<file path="src/rtl/s2mm_pkg.sv">
// Shared types for the s2mm packet mux: FSM states and the output-buffer entry.
package s2mm_pkg;

    localparam int OUT_BUF_DEPTH = 2;

    typedef enum logic [1:0] {
        IDLE,
        STREAM,
        DRAIN
    } s2mm_state_e;

    // Default-width entry; the top overrides the buffer type with its own widths.
    typedef struct packed {
        logic [31:0] data;
        logic [3:0]  dest;
        logic        last;
    } s2mm_entry_t;

endpackage

</file>
<file path="src/rtl/s2mm_out_buf.sv">
// Two-entry registered output FIFO. The head register drives the AXIS outputs directly,
// so the stream holds stable while tready is low.
module s2mm_out_buf
    import s2mm_pkg::*;
#(
    parameter type entry_t = s2mm_entry_t
) (
    input  logic       clk,
    input  logic       rst,
    input  logic       wr_i,
    input  entry_t     wr_data_i,
    output logic       rd_valid_o,
    input  logic       rd_ready_i,
    output entry_t     rd_data_o,
    output logic [1:0] occ_o
);

    entry_t     head_q, tail_q;
    logic [1:0] occ_q;
    logic       pop;

    assign pop        = (occ_q != 2'd0) && rd_ready_i;
    assign rd_valid_o = (occ_q != 2'd0);
    assign rd_data_o  = head_q;
    assign occ_o      = occ_q;

    always_ff @(posedge clk) begin
        if (rst) begin
            head_q <= '0;
            tail_q <= '0;
            occ_q  <= 2'd0;
        end else begin
            case (occ_q)
                2'd0: begin
                    if (wr_i) begin
                        head_q <= wr_data_i;
                        occ_q  <= 2'd1;
                    end
                end
                2'd1: begin
                    if (wr_i && pop) begin
                        head_q <= wr_data_i;
                    end else if (pop) begin
                        occ_q <= 2'd0;
                    end else if (wr_i) begin
                        tail_q <= wr_data_i;
                        occ_q  <= 2'd2;
                    end
                end
                default: begin
                    // Full: a write can only arrive together with a pop.
                    if (pop) begin
                        head_q <= tail_q;
                        if (wr_i) tail_q <= wr_data_i;
                        else      occ_q  <= 2'd1;
                    end
                end
            endcase
        end
    end

endmodule

</file>
<file path="src/rtl/s2mm_packet_mux.sv">
// Packet-granular round-robin merge of standard (non-FWFT) sink FIFOs onto one AXIS stream.
// Optional per-channel packet counters on pkt_count when S2MM_PKT_CNT_EN is defined.
module s2mm_packet_mux
    import s2mm_pkg::*;
#(
    parameter int AXIS_DATA_WIDTH = 32,
    parameter int FIFO_DATA_WIDTH = 32,
    parameter int AXIS_DEST_WIDTH = 4,
    parameter int NUM_FIFOS       = 2,
    parameter int PKT_LEN_WIDTH   = 16
) (
    input  logic                                 clk,
    input  logic                                 rst,
    input  logic [PKT_LEN_WIDTH-1:0]             pkt_len,
    output logic [NUM_FIFOS-1:0]                 fifo_rden,
    input  logic [NUM_FIFOS-1:0]                 fifo_empty,
    input  logic [NUM_FIFOS*FIFO_DATA_WIDTH-1:0] fifo_data,
    output logic [AXIS_DATA_WIDTH-1:0]           DST_AXIS_tdata,
    output logic [AXIS_DEST_WIDTH-1:0]           DST_AXIS_tdest,
    output logic                                 DST_AXIS_tlast,
    output logic                                 DST_AXIS_tvalid,
    input  logic                                 DST_AXIS_tready
`ifdef S2MM_PKT_CNT_EN
    ,
    output logic [NUM_FIFOS*32-1:0]              pkt_count
`endif
);

    localparam int GW = (NUM_FIFOS > 1) ? $clog2(NUM_FIFOS) : 1;
    localparam logic [PKT_LEN_WIDTH-1:0] LEN_ONE = {{(PKT_LEN_WIDTH-1){1'b0}}, 1'b1};

    typedef struct packed {
        logic [AXIS_DATA_WIDTH-1:0] data;
        logic [AXIS_DEST_WIDTH-1:0] dest;
        logic                       last;
    } entry_t;

    s2mm_state_e              state_q;
    logic [GW-1:0]            grant_q, rr_ptr_q, arb_sel, arb_idx;
    logic                     arb_hit;
    logic [PKT_LEN_WIDTH-1:0] len_q, issued_q;
    logic                     infl_q, infl_last_q;
    logic                     rd_issue, buf_pop;
    logic [1:0]               occ;
    entry_t                   wr_entry, head;

    always_comb begin
        arb_hit = 1'b0;
        arb_sel = rr_ptr_q;
        arb_idx = rr_ptr_q;
        for (int k = 1; k <= NUM_FIFOS; k++) begin
            arb_idx = GW'((int'(rr_ptr_q) + k) % NUM_FIFOS);
            if (!arb_hit && !fifo_empty[arb_idx]) begin
                arb_hit = 1'b1;
                arb_sel = arb_idx;
            end
        end
    end

    assign buf_pop = DST_AXIS_tvalid && DST_AXIS_tready;

    // The slot freed by this cycle's pop counts as free, which keeps a 1 word/cycle stream.
    assign rd_issue = (state_q == STREAM) && !fifo_empty[grant_q] && (issued_q < len_q)
                    && (({1'b0, occ} + {2'b00, infl_q} - {2'b00, buf_pop}) < 3'd2);

    always_comb begin
        fifo_rden          = '0;
        fifo_rden[grant_q] = rd_issue;
    end

    always_ff @(posedge clk) begin
        if (rst) begin
            state_q     <= IDLE;
            grant_q     <= '0;
            rr_ptr_q    <= GW'(NUM_FIFOS - 1);
            len_q       <= '0;
            issued_q    <= '0;
            infl_q      <= 1'b0;
            infl_last_q <= 1'b0;
        end else begin
            infl_q <= rd_issue;
            if (rd_issue) infl_last_q <= (issued_q == len_q - LEN_ONE);
            case (state_q)
                IDLE: begin
                    if (arb_hit) begin
                        grant_q  <= arb_sel;
                        len_q    <= (pkt_len == '0) ? LEN_ONE : pkt_len;
                        issued_q <= '0;
                        state_q  <= STREAM;
                    end
                end
                STREAM: begin
                    if (rd_issue) begin
                        issued_q <= issued_q + LEN_ONE;
                        if (issued_q + LEN_ONE == len_q) state_q <= DRAIN;
                    end
                end
                DRAIN: begin
                    if (buf_pop && DST_AXIS_tlast) begin
                        rr_ptr_q <= grant_q;
                        state_q  <= IDLE;
                    end
                end
                default: state_q <= IDLE;
            endcase
        end
    end

    // Grant is frozen until the packet drains, so it still selects the in-flight word.
    always_comb begin
        wr_entry.data = AXIS_DATA_WIDTH'(fifo_data[grant_q*FIFO_DATA_WIDTH +: FIFO_DATA_WIDTH]);
        wr_entry.dest = AXIS_DEST_WIDTH'(grant_q);
        wr_entry.last = infl_last_q;
    end

    s2mm_out_buf #(
        .entry_t (entry_t)
    ) u_out_buf (
        .clk        (clk),
        .rst        (rst),
        .wr_i       (infl_q),
        .wr_data_i  (wr_entry),
        .rd_valid_o (DST_AXIS_tvalid),
        .rd_ready_i (DST_AXIS_tready),
        .rd_data_o  (head),
        .occ_o      (occ)
    );

    assign DST_AXIS_tdata = head.data;
    assign DST_AXIS_tdest = head.dest;
    assign DST_AXIS_tlast = head.last;

`ifdef S2MM_PKT_CNT_EN
    logic [NUM_FIFOS-1:0][31:0] cnt_q;

    always_ff @(posedge clk) begin
        if (rst) begin
            cnt_q <= '0;
        end else begin
            for (int i = 0; i < NUM_FIFOS; i++) begin
                if (buf_pop && DST_AXIS_tlast && (head.dest == AXIS_DEST_WIDTH'(i)))
                    cnt_q[i] <= cnt_q[i] + 32'd1;
            end
        end
    end

    assign pkt_count = cnt_q;
`endif

endmodule

</file>
<file path="config.mk">
export PLATFORM = asap7
export DESIGN_NAME = s2mm_packet_mux
export DESIGN_NICKNAME = d
export VERILOG_FILES = /design/src/rtl/s2mm_pkg.sv /design/src/rtl/s2mm_out_buf.sv /design/src/rtl/s2mm_packet_mux.sv
export SDC_FILE = /design/constraint.sdc
export NUM_CORES = 1
export LEC_CHECK = 0
export BUFFER_PORTS_ARGS = -buffer_cell BUFx2_ASAP7_75t_R
export CAP_MARGIN = 20
export CORE_UTILIZATION = 40
export CORNER = WC
export DETAILED_ROUTE_END_ITERATION = 10
export PLACE_DENSITY = 0.72
export SLEW_MARGIN = 10
export SYNTH_ARGS = -nofsm -noshare
export SYNTH_HDL_FRONTEND = slang
export SYNTH_SLANG_ARGS = --single-unit
</file>
<file path="constraint.sdc">
# times in ps, capacitances in fF
create_clock -name clk -period 600 [get_ports clk]
set_clock_uncertainty 10 [all_clocks]
set_input_delay 90 -clock clk [delete_from_list [all_inputs] [get_ports clk]]
set_output_delay 90 -clock clk [all_outputs]
set_load 0.5 [all_outputs]
</file>
Word-level counts from Yosys, hierarchy flattened
Index checks and enable logic that the tools add are counted.
{"block": "classes", "add_sub_neg": 6, "order_cmp": 6, "n_eq_ne": 15, "shifts": 1, "n_mux": 37, "bitwise_logic": 2, "reduce_logical": 24}
{"op": "37-bit 2-to-1 mux", "count": 7}
{"op": "37-bit one-hot mux with 2 select lines", "count": 2}
{"op": "64-bit by 7-bit indexed part select with 32-bit output", "count": 1}
{"op": "16-bit 2-to-1 mux", "count": 3}
{"op": "16-bit equality test", "count": 2}
{"op": "16-bit one-hot mux with 2 select lines", "count": 1}
{"op": "2-bit 2-to-1 mux", "count": 10}
{"op": "16-bit by 1-bit adder with 16-bit output, second input constant", "count": 1}
{"op": "16-bit logical NOT", "count": 1}
{"op": "16-bit < comparator", "count": 1}
{"op": "16-bit by 1-bit subtractor with 16-bit output, second input constant", "count": 1}
{"op": "2-bit inequality test, second input constant", "count": 6}
{"op": "1-bit 2-to-1 mux", "count": 11}
{"op": "1-bit logical AND", "count": 8}
{"op": "4-bit AND reduction", "count": 2}
{"op": "1-bit by 2-bit < comparator with 1-bit output, second input constant", "count": 3}
{"op": "2-bit one-hot mux with 3 select lines", "count": 1}
{"op": "3-bit AND reduction", "count": 2}
{"op": "2-bit nonzero test", "count": 3}
{"op": "5-bit AND reduction", "count": 1}
{"op": "2-bit by 1-bit equality test with 1-bit output, second input constant", "count": 2}
{"op": "2-bit logical NOT", "count": 2}
{"op": "2-bit by 1-bit inequality test with 1-bit output, second input constant", "count": 2}
{"op": "2-bit one-hot mux with 2 select lines", "count": 1}
{"op": "14 further kinds", "count": 17}
{"block": "totals", "register_bits": 114, "input_bits": 85, "out_inout_bits": 40, "elab_cells": 105}

Logic depth before layout (Yosys ltp)
Gate-level depths: netlist of the first run.
{"block": "depth", "depth_word": 8, "mapped_depth": 10, "depth_no_buf": 8}

Modules after synthesis
Synthesis of the first run repeated with hierarchy kept, for this count alone.
{"block": "unflattened", "hier_cells": 934, "hier_area_um2": 108.811}
{"module": "s2mm_out_buf", "n_inst": 1, "cells_per_inst": 505, "area_each_um2": 58.568, "seq_area_each_um2": 22.162}
{"module": "s2mm_packet_mux", "n_inst": 1, "cells_per_inst": 429, "area_each_um2": 50.243, "seq_area_each_um2": 11.081}

Least setup slack after synthesis of the first run
No wires, ideal clock.
{"block": "synth_timing", "kind": "reg-to-reg", "start": "reg state_q[0]", "end": "reg issued_q[1]", "setup_time_ps": 29.8, "t_arrival_ps": 517.3, "t_required_ps": 560.2, "slack_ps": 42.9, "path_stages_with_launch": 10, "path_buffers": 1, "synth_period_minus_slack_ps": 557.1, "cell_sequence": "DFFHQNx1 > INVx2 > OA211x2 > OA211x2 > OA211x2 > OA211x2 > OA21x2 > BUFx12f > OR3x1 > NAND2x2"}
{"block": "synth_via", "elab_chain_len": 6, "word_cells_on_any_way": 10, "classes_between": "eq/ne: 3; mux: 1; reduce/logical: 6"}
{"item": "from (decl)", "line": "s2mm_packet_mux.sv:38", "source": "s2mm_state_e state_q;"}
{"item": "from (signal assigned)", "line": "s2mm_packet_mux.sv:73", "source": "state_q <= IDLE;"}
{"item": "from (signal assigned)", "line": "s2mm_packet_mux.sv:89", "source": "state_q <= STREAM;"}
{"item": "from (signal assigned)", "line": "s2mm_packet_mux.sv:95", "source": "if (issued_q + LEN_ONE == len_q) state_q <= DRAIN;"}
{"item": "2-bit by 1-bit equality test with 1-bit output", "line": "s2mm_packet_mux.sv:63, s2mm_packet_mux.sv:83"}
{"item": "1-bit logical AND (2 in a row)", "line": "s2mm_packet_mux.sv:63", "source": "assign rd_issue = (state_q == STREAM) && !fifo_empty[grant_q] && (issued_q < len_q)"}
{"item": "1-bit logical AND", "line": "s2mm_packet_mux.sv:64", "source": "&& (({1'b0, occ} + {2'b00, infl_q} - {2'b00, buf_pop}) < 3'd2);"}
{"item": "2-bit inequality test (no line)"}
{"item": "3-bit AND reduction (no line)"}
{"item": "to (signal assigned)", "line": "s2mm_packet_mux.sv:94", "source": "issued_q <= issued_q + LEN_ONE;"}
{"item": "to (decl)", "line": "s2mm_packet_mux.sv:41", "source": "logic [PKT_LEN_WIDTH-1:0] len_q, issued_q;"}
Several ways; a longest one is shown, not always the timed one.
A chain may end at the register's enable or synchronous reset.

Worst setup path after layout of the first run
{"block": "layout_timing", "start": "reg state_q[0]", "end": "out fifo_rden[0]"}
{"block": "layout_via", "elab_chain_len": 5}
{"item": "2-bit by 1-bit equality test with 1-bit output", "line": "s2mm_packet_mux.sv:63"}
{"item": "1-bit logical AND (2 in a row)", "line": "s2mm_packet_mux.sv:63"}
{"item": "1-bit logical AND", "line": "s2mm_packet_mux.sv:64"}
{"item": "2-bit AND (no line)"}
{"item": "to (decl)", "line": "s2mm_packet_mux.sv:15", "source": "output logic [NUM_FIFOS-1:0] fifo_rden,"}
Every way passes these cells.

==> reports/qor.csv, run 1 <==
stage,metric,value,unit
outcome,status,"complete, but fails checks",
outcome,failing checks,setup timing,
die,Ports,125,
timing,final count of hold timing violations,0,
clock_tree,clock sink count,108,
timing,Fmax achieved,1598,MHz
timing,"Setup violations, final",2,
route,vias per cell,7.030,
die,Die Ht,17.30,µm
power_and_ir_drop,PD cells,5752,nW/µm²
clock_tree,cell chosen for the clock root,BUFx4,
die,Die W,17.30,µm
worst_setup_path,WP data required,500,ps
power_and_ir_drop,maximum vdd drop,1744,µV
logic_synthesis,number of distinct library cells after synthesis,45,
timing,RSZ-0062 raised after global routing,yes,
logic_synthesis,Yosys warnings,1,
finish,multi-input logic area,50.81,µm²
grt,total global-route track usage,7.420,%
worst_setup_path,critical path arrival,526,ps
place,GP Congestion,0.5528,
route,M3 WL,849,µm
finish,fraction of layout cells with a size suffix above 1,44.77,%
route,M4 wire len,169,µm
hold_path,HP Class,in -> reg,
die,Die ar.,299.4,µm²
place,post-DP HPWL,1325,µm
timing,Rel. slew slack,31.45,%
logic_synthesis,Cells after Synth,752,
clock_tree,hold_buf cts,0,
worst_setup_path,Critical Setup Path Class,reg -> out,
timing,setup_tns,-48.79,ps
route,routed via count,6629,
worst_setup_path,Critical Path Source Type,flop,
logic_synthesis,post-synthesis xor/xnor area fraction,3.440,%
logic_synthesis,adder-cell area share of the yosys netlist,0.5604,%
finish,Reg area,31.54,µm²
finish,final net count,911,
worst_setup_path,CP max FO,3,
route,Detailed Routing Iterations Pass 1,3,
logic_synthesis,Syn Area/Cell,0.1246,µm²
route,DRC violations left,0,
worst_setup_path,crit path capture type,output port,
route,sum of routed wire segments on M2,787,µm
logic_synthesis,Post-synth top flop,DFFHQNx1,
flow_run,max-cap violations,0,
clock_tree,total CTS buffers,9,
timing,period utilization,104.3,%
finish,fill cell count,1152,
route,remaining antenna violation count,0,
clock_tree,worst skew pair latency,102,ps
die,# rows,56,
finish,Ant. Diodes,0,
power_and_ir_drop,leakage power total,1267,nW
clock_tree,clock transition at the registers of the reported paths,50,ps
place,I/O Buffers,121,
logic_synthesis,area share of the largest cell type after synthesis,33.62,%
logic_synthesis,Synth area leaders,"DFFHQNx1 (34%), OA211x2 (11%), NAND2x1 (9.5%)",
clock_tree,maximum buffer depth of the clock tree,2,
place,pre-CTS WS,13.90,ps
die,starting density of the core,40.68,%
grt,number of global-route vias before repair,6072,
route,Detailed Route WL,1854,µm
logic_synthesis,simple-gate portion of the synthesized area,22.54,%
grt,largest net degree at the start of global routing,49,
timing,fin. max-slew vios,0,
timing,Final WS setup,-25.88,ps
worst_setup_path,R2R Setup Slk,19,ps
logic_synthesis,largest family of logic cells by synthesized area,compound AO/OA/AOI/OAI gates,
logic_synthesis,register area share after synthesis,33.62,%
logic_synthesis,Synth area leader,DFFHQNx1,
timing,Period minus WS final,625.9,ps
route,Routed wire per std cell,1.966,µm
clock_tree,CTS tree,built,
clock_tree,depth of the CTS H-tree,3,
route,top layer reached by signal wires,M5,
logic_synthesis,synth cell count leaders,"DFFHQNx1 (108), NAND2x1 (102), BUFx2 (96), OA211x2 (90), INVx1 (70)",
route,1st-iter DRT viols,190,
logic_synthesis,post-synthesis compound-gate area fraction,27.49,%
finish,area delta synth->final,11.94,%
grt,first-pass GRT wire length,2934,µm
grt,overflow left after global routing,0,
logic_synthesis,dominant cell by count in the synthesized netlist,DFFHQNx1,
timing,Least-Margin Pin Slew,219.4,ps
die,Core Region,230.2,µm²
logic_synthesis,Syn Std Cell Area,93.66,µm²
logic_synthesis,Post-synth ARST share,0,%
logic_synthesis,#FFs+latches synth,108,
[final timing paths]
| check | cells after the start | endpoint | from |
|---|---|---|---|
| max | 8 | fifo_rden[0] | state_q[0]$_SDFFE_PP0P_ |
| min reg2reg | 1 | u_out_buf.rd_data_o[28]$_SDFFE_PP0P_ | u_out_buf.rd_data_o[28]$_SDFFE_PP0P_ |
| max reg2reg | 10 | issued_q[2]$_SDFFE_PP0P_ | state_q[0]$_SDFFE_PP0P_ |
| min | 3 | grant_q$_SDFFE_PP0P_ | fifo_empty[1] |
[area by class of cell]
type | count | area share [%]
clock inverters | 6 | 1.710
well taps | 112 | 3.115
multi-input cells | 467 | 48.46
inverters | 72 | 3.045
tie cells | 3 | 0.1252
repair buffers | 165 | 12.17
flip-flops and latches | 108 | 30.08
clock buffers | 10 | 1.293
[metrics by stage]
step / instance area [µm²] / instances / util (%) / hold WS (ps) / total power, W
after floorplan: 93.75 / 754 / - / 72.45 / 0.0004484
after global placement: 100.9 / 918 / 43.80 / 75.08 / 0.0004890
after global routing: 104.8 / 943 / 45.54 / 6.120 / 0.0006267
after CTS: 104.2 / 936 / 45.27 / 6.740 / 0.0005967
after detailed placement: 100.9 / 918 / 43.80 / 74.62 / 0.0004900
final: 104.8 / 943 / 45.54 / 10.51 / 0.0006031
[power breakdown]
| part | total [W] | internal (W) | switching [W] | leakage, nW |
|---|---|---|---|---|
| registers | 0.000242 | 0.000218 | 0.0000236 | 286 |
| clock network | 0.000109 | 0.0000424 | 0.0000663 | 39.5 |
| logic | 0.000252 | 0.000133 | 0.000118 | 942 |
| total | 0.000603 | 0.000393 | 0.000208 | 1270 |
[worst max-delay path, cell delays in order, from the launching register on]
cell      delay [ps]
DFFHQNx1          94
INVx2             17
OA211x2           55
OA211x2           53
OA211x2           58
OA211x2           64
NOR2x2            27
NOR2x1            19
BUFx3             37
[sequential cells by signal, summed over array words and instances, names as in the netlist]
register,flops
grant_q,1
infl_last_q,1
infl_q,1
issued_q,16
len_q,16
rr_ptr_q,1
state_q,2
u_out_buf.occ_o,2
u_out_buf.rd_data_o,34
u_out_buf.tail_q,34
[routing by layer]
| layer | track usage (%) | vias up |
|---|---|---|
| M7 | 0 | - |
| M6 | 0 | 0 |
| M5 | 1.563 | 0 |
| M4 | 2.591 | 60 |
| M3 | 14.20 | 349 |
| M2 | 17.87 | 3541 |
| M1 | - | 2679 |
[cell families after synthesis]
| group | Yosys count |
|---|---|
| flip-flops | 108 |
| AO/OA/AOI/OAI | 215 |
| buffers and inverters | 177 |
| AND/OR/NAND/NOR | 227 |
| other | 1 |
| adder cells (fa/ha/maj) | 4 |
| XOR/XNOR | 20 |
[repair_timing]
item / CTS / global route
gates cloned: 0 / 1
pin swaps: 3 / 1
setup buffers: 2 / 6
gates resized for setup: 3 / 0
endpoints found under the setup margin: 2 / 10
[cell usage in the layout (no fill, tap or decap), types with 5 or more instances in the layout]
cell type  count
BUFx6f         8
NAND2x1      102
BUFx2        149
AO21x1        55
OAI21x1        5
OR4x1          9
OA211x2       90
XNOR2x2       15
AND2x2        39
OR3x1         15
AND3x1        13
AOI211x1      36
BUFx3          7
DFFHQNx1     106
BUFx4          9
AND3x2         9
INVx1         69
OA21x2         7
NOR2x1        15
AOI21x1        7
Power figures use the tool's default switching activity.
==> inputs of run 2 (changes only) <==
PLACE_DENSITY = 0.71   (was 0.72)
SYNTH_HIERARCHICAL = 1   (was unset)
SYNTH_MINIMUM_KEEP_SIZE = 0   (was unset)
clock period = 581 ps   (was 600 ps; I/O delays follow)
==> reports/qor.csv, run 2 <==
stage,metric,value,unit,change
outcome,status,"complete, but fails checks",,
outcome,failing checks,setup timing,,
route,routed via count,7960,,+20%
route,M3 WL,1071,µm,+26%
clock_tree,worst skew pair latency,124,ps,+22 ps
clock_tree,CTS tree,built,,
clock_tree,clock transition at the registers of the reported paths,22,ps,-28 ps
clock_tree,cell chosen for the clock root,BUFx4,,
timing,RSZ-0062 raised after global routing,yes,,
logic_synthesis,post-synthesis compound-gate area fraction,22.67,%,-4.8 points
worst_setup_path,critical path arrival,514,ps,-12 ps
logic_synthesis,post-synthesis xor/xnor area fraction,4.583,%,+1.1 points
worst_setup_path,Critical Path Source Type,flop,,
finish,final net count,1107,,+22%
worst_setup_path,Critical Path Slowest Stage Cell,DFFHQNx1,,
power_and_ir_drop,Power Internal,0.0004842,W,+23%
logic_synthesis,#FFs+latches synth,114,,+5.6%
place,GP Congestion,0.5447,,-1.5%
finish,"commonest non-fill, non-tap cell in the layout",BUFx2,,
power_and_ir_drop,Clock power frac,35.9,%,+18 points
logic_synthesis,adder-cell area share of the yosys netlist,0.2412,%,-0.32 points
route,vias per cell,6.892,,-2.0%
grt,overflow left after global routing,0,,unchanged
power_and_ir_drop,switching pwr,0.0002065,W,-0.86%
die,Die ar.,342.0,µm²,+14%
logic_synthesis,Syn Std Cell Area,108.8,µm²,+16%
route,Routed wire per std cell,1.926,µm,-2.0%
grt,first-pass GRT wire length,3472,µm,+18%
logic_synthesis,number of distinct library cells after synthesis,54,,+20%
finish,Post-Route Utilization,45.87,%,+0.33 points
timing,Period minus WS final,611.4,ps,
finish,Ant. Diodes,0,,unchanged
die,Core Region,265.9,µm²,+16%
timing,Fmax achieved,1636,MHz,
place,post-DP HPWL,1547,µm,+17%
logic_synthesis,area share of the largest cell type after synthesis,30.55,%,-3.1 points
clock_tree,clock sink count,114,,+5.6%
logic_synthesis,largest family of logic cells by synthesized area,simple AND/OR/NAND/NOR gates,,
route,1st-iter DRT viols,142,,-25%
die,Die W,18.49,µm,+6.9%
place,I/O Buffers,124,,+2.5%
logic_synthesis,Synth area leaders,"DFFHQNx1 (31%), AO21x1 (10%), OA211x2 (6.8%)",,
finish,fill cell count,1308,,+14%
timing,Final WS setup,-30.42,ps,-4.538 ps
finish,area delta synth->final,12.10,%,
route,DRC violations left,0,,unchanged
worst_setup_path,CP cell instances,"BUFx6f, INVx1, OA222x2, NOR3x1, OAI21x1, AO21x1, AO21x2, NOR2x1, BUFx3",,
timing,"Setup violations, final",2,,unchanged
power_and_ir_drop,maximum vdd drop,3202,µV,+84%
timing,Rel. slew slack,14.71,%,-17 points
route,Detailed Routing Iterations Pass 1,3,,unchanged
die,Ports,125,,unchanged
logic_synthesis,dominant cell by count in the synthesized netlist,AO21x1,,
power_and_ir_drop,PD cells,5677,nW/µm²,-1.3%
logic_synthesis,Yosys warnings,33,,+32
die,starting density of the core,40.92,%,+0.24 points
timing,Least-Margin Pin Slew,272.9,ps,+53.58 ps
finish,most frequent cells in the layout,"BUFx2 (174), AO21x1 (124), DFFHQNx1 (112)",,
power_and_ir_drop,combinational share of power,31.4,%,-10 points
power_and_ir_drop,Seq pwr share,32.7,%,-7.4 points
logic_synthesis,Cells after Synth,934,,+24%
finish,final cell count without fillers,1155,,+22%
die,# rows,60,,+7.1%
power_and_ir_drop,sw frac,29.83,%,-4.7 points
flow_run,max-cap violations,0,,unchanged
route,M4 wire len,197,µm,+17%
worst_setup_path,Crit path largest cell delay,87,ps,-7 ps
timing,setup_tns,-57.68,ps,-8.891 ps
power_and_ir_drop,leakage power total,1647,nW,+30%
grt,number of global-route vias before repair,7203,,+19%
worst_setup_path,FF-to-FF End,state_q[0]$_SDFFE_PP0P_,,
clock_tree,maximum buffer depth of the clock tree,2,,unchanged
timing,final count of hold timing violations,0,,unchanged
clock_tree,total CTS buffers,17,,+8
grt,largest net degree at the start of global routing,77,,+57%
timing,period utilization,105.2,%,
worst_setup_path,reg2reg start,issued_q[9]$_SDFFE_PP0P_,,
timing,fin. max-slew vios,0,,unchanged
logic_synthesis,Post-synth ARST share,0,%,unchanged
worst_setup_path,crit path launch,issued_q[1]$_SDFFE_PP0P_,,
worst_setup_path,WP data required,484,ps,-16 ps
finish,fraction of layout cells with a size suffix above 1,43.38,%,-1.4 points
logic_synthesis,synth cell count leaders,"AO21x1 (124), DFFHQNx1 (114), INVx1 (113), AND2x2 (83), BUFx2 (74)",,
worst_setup_path,FF-to-FF path depth,9,,-1
worst_setup_path,R2R Setup Slk,13,ps,-5 ps
logic_synthesis,Synth area leader,DFFHQNx1,,
logic_synthesis,simple-gate portion of the synthesized area,26.29,%,+3.7 points
grt,total global-route track usage,7.744,%,+0.32 points
worst_setup_path,critical path endpoint,fifo_rden[0],,
clock_tree,depth of the CTS H-tree,4,,+1
worst_setup_path,CP max FO,8,,+5
logic_synthesis,register area share after synthesis,30.55,%,-3.1 points
hold_path,HP Class,in -> reg,,
route,Detailed Route WL,2225,µm,+20%
route,sum of routed wire segments on M2,884,µm,+12%
worst_setup_path,Critical Setup Path Class,reg -> out,,
route,remaining antenna violation count,0,,unchanged
place,# placed instances,1090,,+19%
worst_setup_path,crit path capture type,output port,,
die,Die Ht,18.49,µm,+6.9%
logic_synthesis,Syn Area/Cell,0.1165,µm²,-6.5%
logic_synthesis,Post-synth top flop,DFFHQNx1,,
run 2: cell count changes in the layout (fill, tap and decap cells not counted), sizes merged, moves of 32 or more:
cell / delta
INV: +48
AND2: +44
AO21: +68
AOI211: -32
NOR2: +34
NAND2: -68
BUF: +39
run 2: critical path: cells and delay by family (launching register included):
family	cells	cell delay (ps)
AO/OA/AOI/OAI	4	162
buffers and inverters	3	99
flip-flops	1	87
AND/OR/NAND/NOR	2	40
run 2: timing repair:
action                                  in CTS  in global routing
pin swaps                                    5                  6
setup buffers                               16                  6
hold buffers                                 1                 11
endpoints found under the hold margin        5                 11
endpoints found under the setup margin       2                  4
gates resized for setup                     11                  5
run 2: worst min-delay path by stage:
stage | slack [ps] | from | end | cells after the start
2_1_floorplan | 84 | issued_q[15]$_SDFFE_PP0P_ | issued_q[15]$_SDFFE_PP0P_ | 1
3_3_place_gp | 88 | issued_q[15]$_SDFFE_PP0P_ | issued_q[15]$_SDFFE_PP0P_ | 1
5_1_grt | 12 | pkt_len[0] | len_q[0]$_SDFFE_PP0P_ | 4
3_5_place_dp | 89 | issued_q[15]$_SDFFE_PP0P_ | issued_q[15]$_SDFFE_PP0P_ | 1
6_report | 13 | pkt_len[0] | len_q[0]$_SDFFE_PP0P_ | 4
4_1_cts | 2 | pkt_len[12] | len_q[12]$_SDFFE_PP0P_ | 2
run 2: layer usage:
| metal | global-route usage [%] | up-vias | part of all wire [%] |
|---|---|---|---|
| M3 | 15.25 | 413 | 48 |
| M4 | 2.316 | 74 | 8.9 |
| M2 | 18.09 | 4236 | 40 |
| M6 | 0 | 0 | 0 |
| M1 | - | 3237 | - |
| M7 | 0 | - | 0 |
| M5 | 2.097 | 0 | 3.2 |
run 2: stage by stage:
| step | worst slack [ps] | hold slack, ps | area (µm²) | total power, W |
|---|---|---|---|---|
| 6_report | -30.42 | 12.82 | 122.0 | 0.0006924 |
| 2_1_floorplan | -21.93 | 83.57 | 109.1 | 0.0004231 |
| 4_1_cts | -35.03 | 1.639 | 120.5 | 0.0006920 |
| 3_3_place_gp | 45.43 | 88.39 | 112.4 | 0.0004419 |
| 5_1_grt | -51.92 | 12.36 | 122.0 | 0.0007132 |
| 3_5_place_dp | 41.07 | 89.12 | 112.4 | 0.0004433 |
run 2: cell type report:
class                           instances  area (µm²)  share of cell area [%]
Multi-Input combinational cell        578       58.79                   48.20
Clock inverter                          9       1.312                   1.076
Tap cell                              120       3.499                   2.869
Sequential cell                       114       33.27                   27.28
Tie cell                                6      0.2624                  0.2152
Inverter                              114       5.118                   4.196
Timing Repair Buffer                  191       14.42                   11.82
Clock buffer                           23       5.307                   4.351
run 2: kinds of logic (layout without fill, tap and decap cells):
logic type               count (synthesis)  in the layout
AO/OA/AOI/OAI                          235            235
XOR/XNOR                                31             31
adder cells (fa/ha/maj)                  2              2
buffers and inverters                  241            337
flip-flops                             114            114
other                                    1              6
AND/OR/NAND/NOR                        310            310
run 2: power groups by stage:
stage	registers [W]	logic, W	clock network [W]
3_3_place_gp	0.000233	0.000208	0
2_1_floorplan	0.000230	0.000194	0
3_5_place_dp	0.000234	0.000210	0
6_report	0.000227	0.000217	0.000249
5_1_grt	0.000228	0.000228	0.000257
4_1_cts	0.000227	0.000215	0.000250
==> inputs of run 3 (changes only) <==
SETUP_SLACK_MARGIN = 15.0   (was unset)
==> reports/qor.csv, run 3 (same netlist as run 2, synthesis figures left out) <==
stage,metric,value,unit,change
finish,final net count,1116,,+0.81%
timing,RSZ-0062 raised after global routing,yes,,
clock_tree,worst skew pair latency,124,ps,about the same
timing,Rel. slew slack,28.17,%,+13 points
die,# rows,60,,unchanged
finish,final cell count without fillers,1163,,+0.69%
timing,fin. max-slew vios,0,,unchanged
finish,Reg area,33.27,µm²,unchanged
worst_setup_path,CP max FO,4,,-4
worst_setup_path,WP buf/inv,3,,unchanged
route,Routed wire per std cell,1.925,µm,about the same
finish,Ant. Diodes,0,,unchanged
timing,Fmax achieved,1631,MHz,-0.28%
worst_setup_path,CP cell instances,"BUFx3, INVx2, AO22x1, AO222x2, AND2x4, AO21x1, AO21x2, NOR2x1, BUFx3",,
timing,setup_tns,-60.22,ps,-2.546 ps
route,M3 WL,1064,µm,-0.65%
route,routed via count,7912,,-0.60%
die,starting density of the core,40.92,%,unchanged
power_and_ir_drop,maximum vdd drop,2790,µV,-13%
hold_path,HP Class,in -> reg,,
clock_tree,depth of the CTS H-tree,4,,unchanged
route,top layer reached by signal wires,M5,,
worst_setup_path,CP dominant cell by count,BUFx3,,
timing,Period minus WS final,613.1,ps,+1.707 ps
finish,Post-Route Utilization,45.94,%,+0.077 points
finish,most frequent cells in the layout,"BUFx2 (183), AO21x1 (124), DFFHQNx1 (112)",,
worst_setup_path,Crit path largest cell delay,82,ps,-5 ps
grt,first-pass GRT wire length,3435,µm,-1.1%
route,vias per cell,6.803,,-1.3%
grt,largest net degree at the start of global routing,77,,unchanged
finish,fill cell count,1340,,+2.4%
route,1st-iter DRT viols,141,,-0.70%
worst_setup_path,"delay-heaviest family, CP",compound AO/OA/AOI/OAI gates,,
grt,total global-route track usage,7.701,%,-0.043 points
worst_setup_path,FF-to-FF path depth,9,,unchanged
worst_setup_path,reg2reg start,issued_q[1]$_SDFFE_PP0P_,,
worst_setup_path,Critical Setup Path Class,reg -> out,,
outcome,failing checks,setup timing,,
timing,final count of hold timing violations,0,,unchanged
die,Ports,125,,unchanged
power_and_ir_drop,leakage power total,1664,nW,+0.98%
power_and_ir_drop,Tot Pwr,0.0006824,W,-1.5%
clock_tree,CTS tree,built,,
place,I/O Buffers,124,,unchanged
worst_setup_path,critical path arrival,516,ps,+2 ps
route,Detailed Route WL,2239,µm,+0.63%
clock_tree,maximum buffer depth of the clock tree,2,,unchanged
route,M4 wire len,208,µm,+5.6%
worst_setup_path,crit path capture type,output port,,
route,remaining antenna violation count,0,,unchanged
route,DRC violations left,0,,unchanged
power_and_ir_drop,PD cells,5585,nW/µm²,-1.6%
finish,"commonest non-fill, non-tap cell in the layout",BUFx2,,
clock_tree,clock transition at the registers of the reported paths,22,ps,about the same
place,GP Congestion,0.5790,,+6.3%
die,Die ar.,342.0,µm²,unchanged
worst_setup_path,FF-to-FF End,state_q[0]$_SDFFE_PP0P_,,
timing,Final WS setup,-32.13,ps,-1.707 ps
outcome,status,"complete, but fails checks",,
finish,Final Cell Area,122.2,µm²,+0.17%
finish,fraction of layout cells with a size suffix above 1,43.82,%,+0.43 points
finish,multi-input logic area,58.61,µm²,-0.30%
grt,number of global-route vias before repair,7097,,-1.5%
worst_setup_path,Critical Path Source Type,flop,,
hold_path,hold endpoint,len_q[0]$_SDFFE_PP0P_,,
place,Placed Area,112.3,µm²,about the same
route,sum of routed wire segments on M2,891,µm,+0.79%
clock_tree,clock sink count,114,,unchanged
worst_setup_path,Critical Path Slowest Stage Cell,DFFHQNx1,,
worst_setup_path,R2R Setup Slk,-0.6,ps,-14 ps
hold_path,Hold Startpoint,pkt_len[0],,
die,Die W,18.49,µm,unchanged
die,Core Region,265.9,µm²,unchanged
die,Die Ht,18.49,µm,unchanged
clock_tree,cell chosen for the clock root,BUFx4,,
timing,Least-Margin Pin Slew,229.9,ps,-43.08 ps
place,post-DP HPWL,1546,µm,about the same
grt,overflow left after global routing,0,,unchanged
worst_setup_path,WP data required,484,ps,about the same
clock_tree,total CTS buffers,17,,unchanged
timing,period utilization,105.5,%,+0.29 points
timing,"Setup violations, final",3,,+1
route,Detailed Routing Iterations Pass 1,3,,unchanged
flow_run,max-cap violations,0,,unchanged
finish,area delta synth->final,12.29,%,
hold_path,WHS Path Cells,4,,unchanged
place,# placed instances,1089,,-0.092%
-- run 3: final cells by class --
class	count	share of cell area, %
Clock buffer	21	3.998
Clock inverter	10	0.8353
Inverter	114	4.200
Multi-Input combinational cell	578	47.97
Sequential cell	114	27.23
Tap cell	120	2.864
Tie cell	6	0.2148
Timing Repair Buffer	200	12.68
-- run 3: worst max-delay path by stage --
stage | startpoint | to | slack (ps) | cells past startpoint
floorplan | issued_q[0]$_SDFFE_PP0P_ | state_q[0]$_SDFFE_PP0P_ | -22 | 11
global placement | issued_q[10]$_SDFFE_PP0P_ | state_q[1]$_SDFFE_PP0P_ | 36 | 8
finish | issued_q[8]$_SDFFE_PP0P_ | fifo_rden[0] | -32 | 9
detailed placement | issued_q[10]$_SDFFE_PP0P_ | state_q[1]$_SDFFE_PP0P_ | 32 | 8
CTS | issued_q[8]$_SDFFE_PP0P_ | fifo_rden[0] | -34 | 9
global route | issued_q[8]$_SDFFE_PP0P_ | fifo_rden[0] | -52 | 9
-- run 3: repair_timing --
item / in CTS / in global routing
resized for setup: 12 / 4
setup endpoints to repair: 2 / 4
hold endpoints to repair: 4 / 11
setup buffers: 13 / 17
hold buffers: 1 / 11
pin swaps: 9 / 14
-- run 3: through the flow --
step / worst slack (ps) / hold WS (ps)
5_1_grt: -51.85 / 7.989
6_report: -32.13 / 13.08
4_1_cts: -33.97 / 1.411
2_1_floorplan: -21.92 / 83.57
3_5_place_dp: 31.73 / 91.35
3_3_place_gp: 36.15 / 90.67
-- run 3: report_power, final --
part           switching (W)  internal (W)
Clock              0.0000881      0.000150
Sequential         0.0000166      0.000212
Combinational       0.000101      0.000113
Total               0.000206      0.000475
-- run 3: metal layers --
metal / GRT usage [%] / vias to the layer above
M2: 17.83 / 4151
M3: 15.13 / 427
M6: 0 / 0
M5: 2.085 / 0
M1: - / 3254
M7: 0 / -
M4: 2.532 / 80
-- run 3: worst reg2reg max path, stage delays in order, from the launching register on --
cell and delay [ps]:
DFFHQNx1 88, BUFx3 37, OR4x2 69, OR5x2 117
NOR3x2 31, XNOR2x1 38, AND4x1 50, NAND2x1 17
OR5x1 70, AO32x1 46
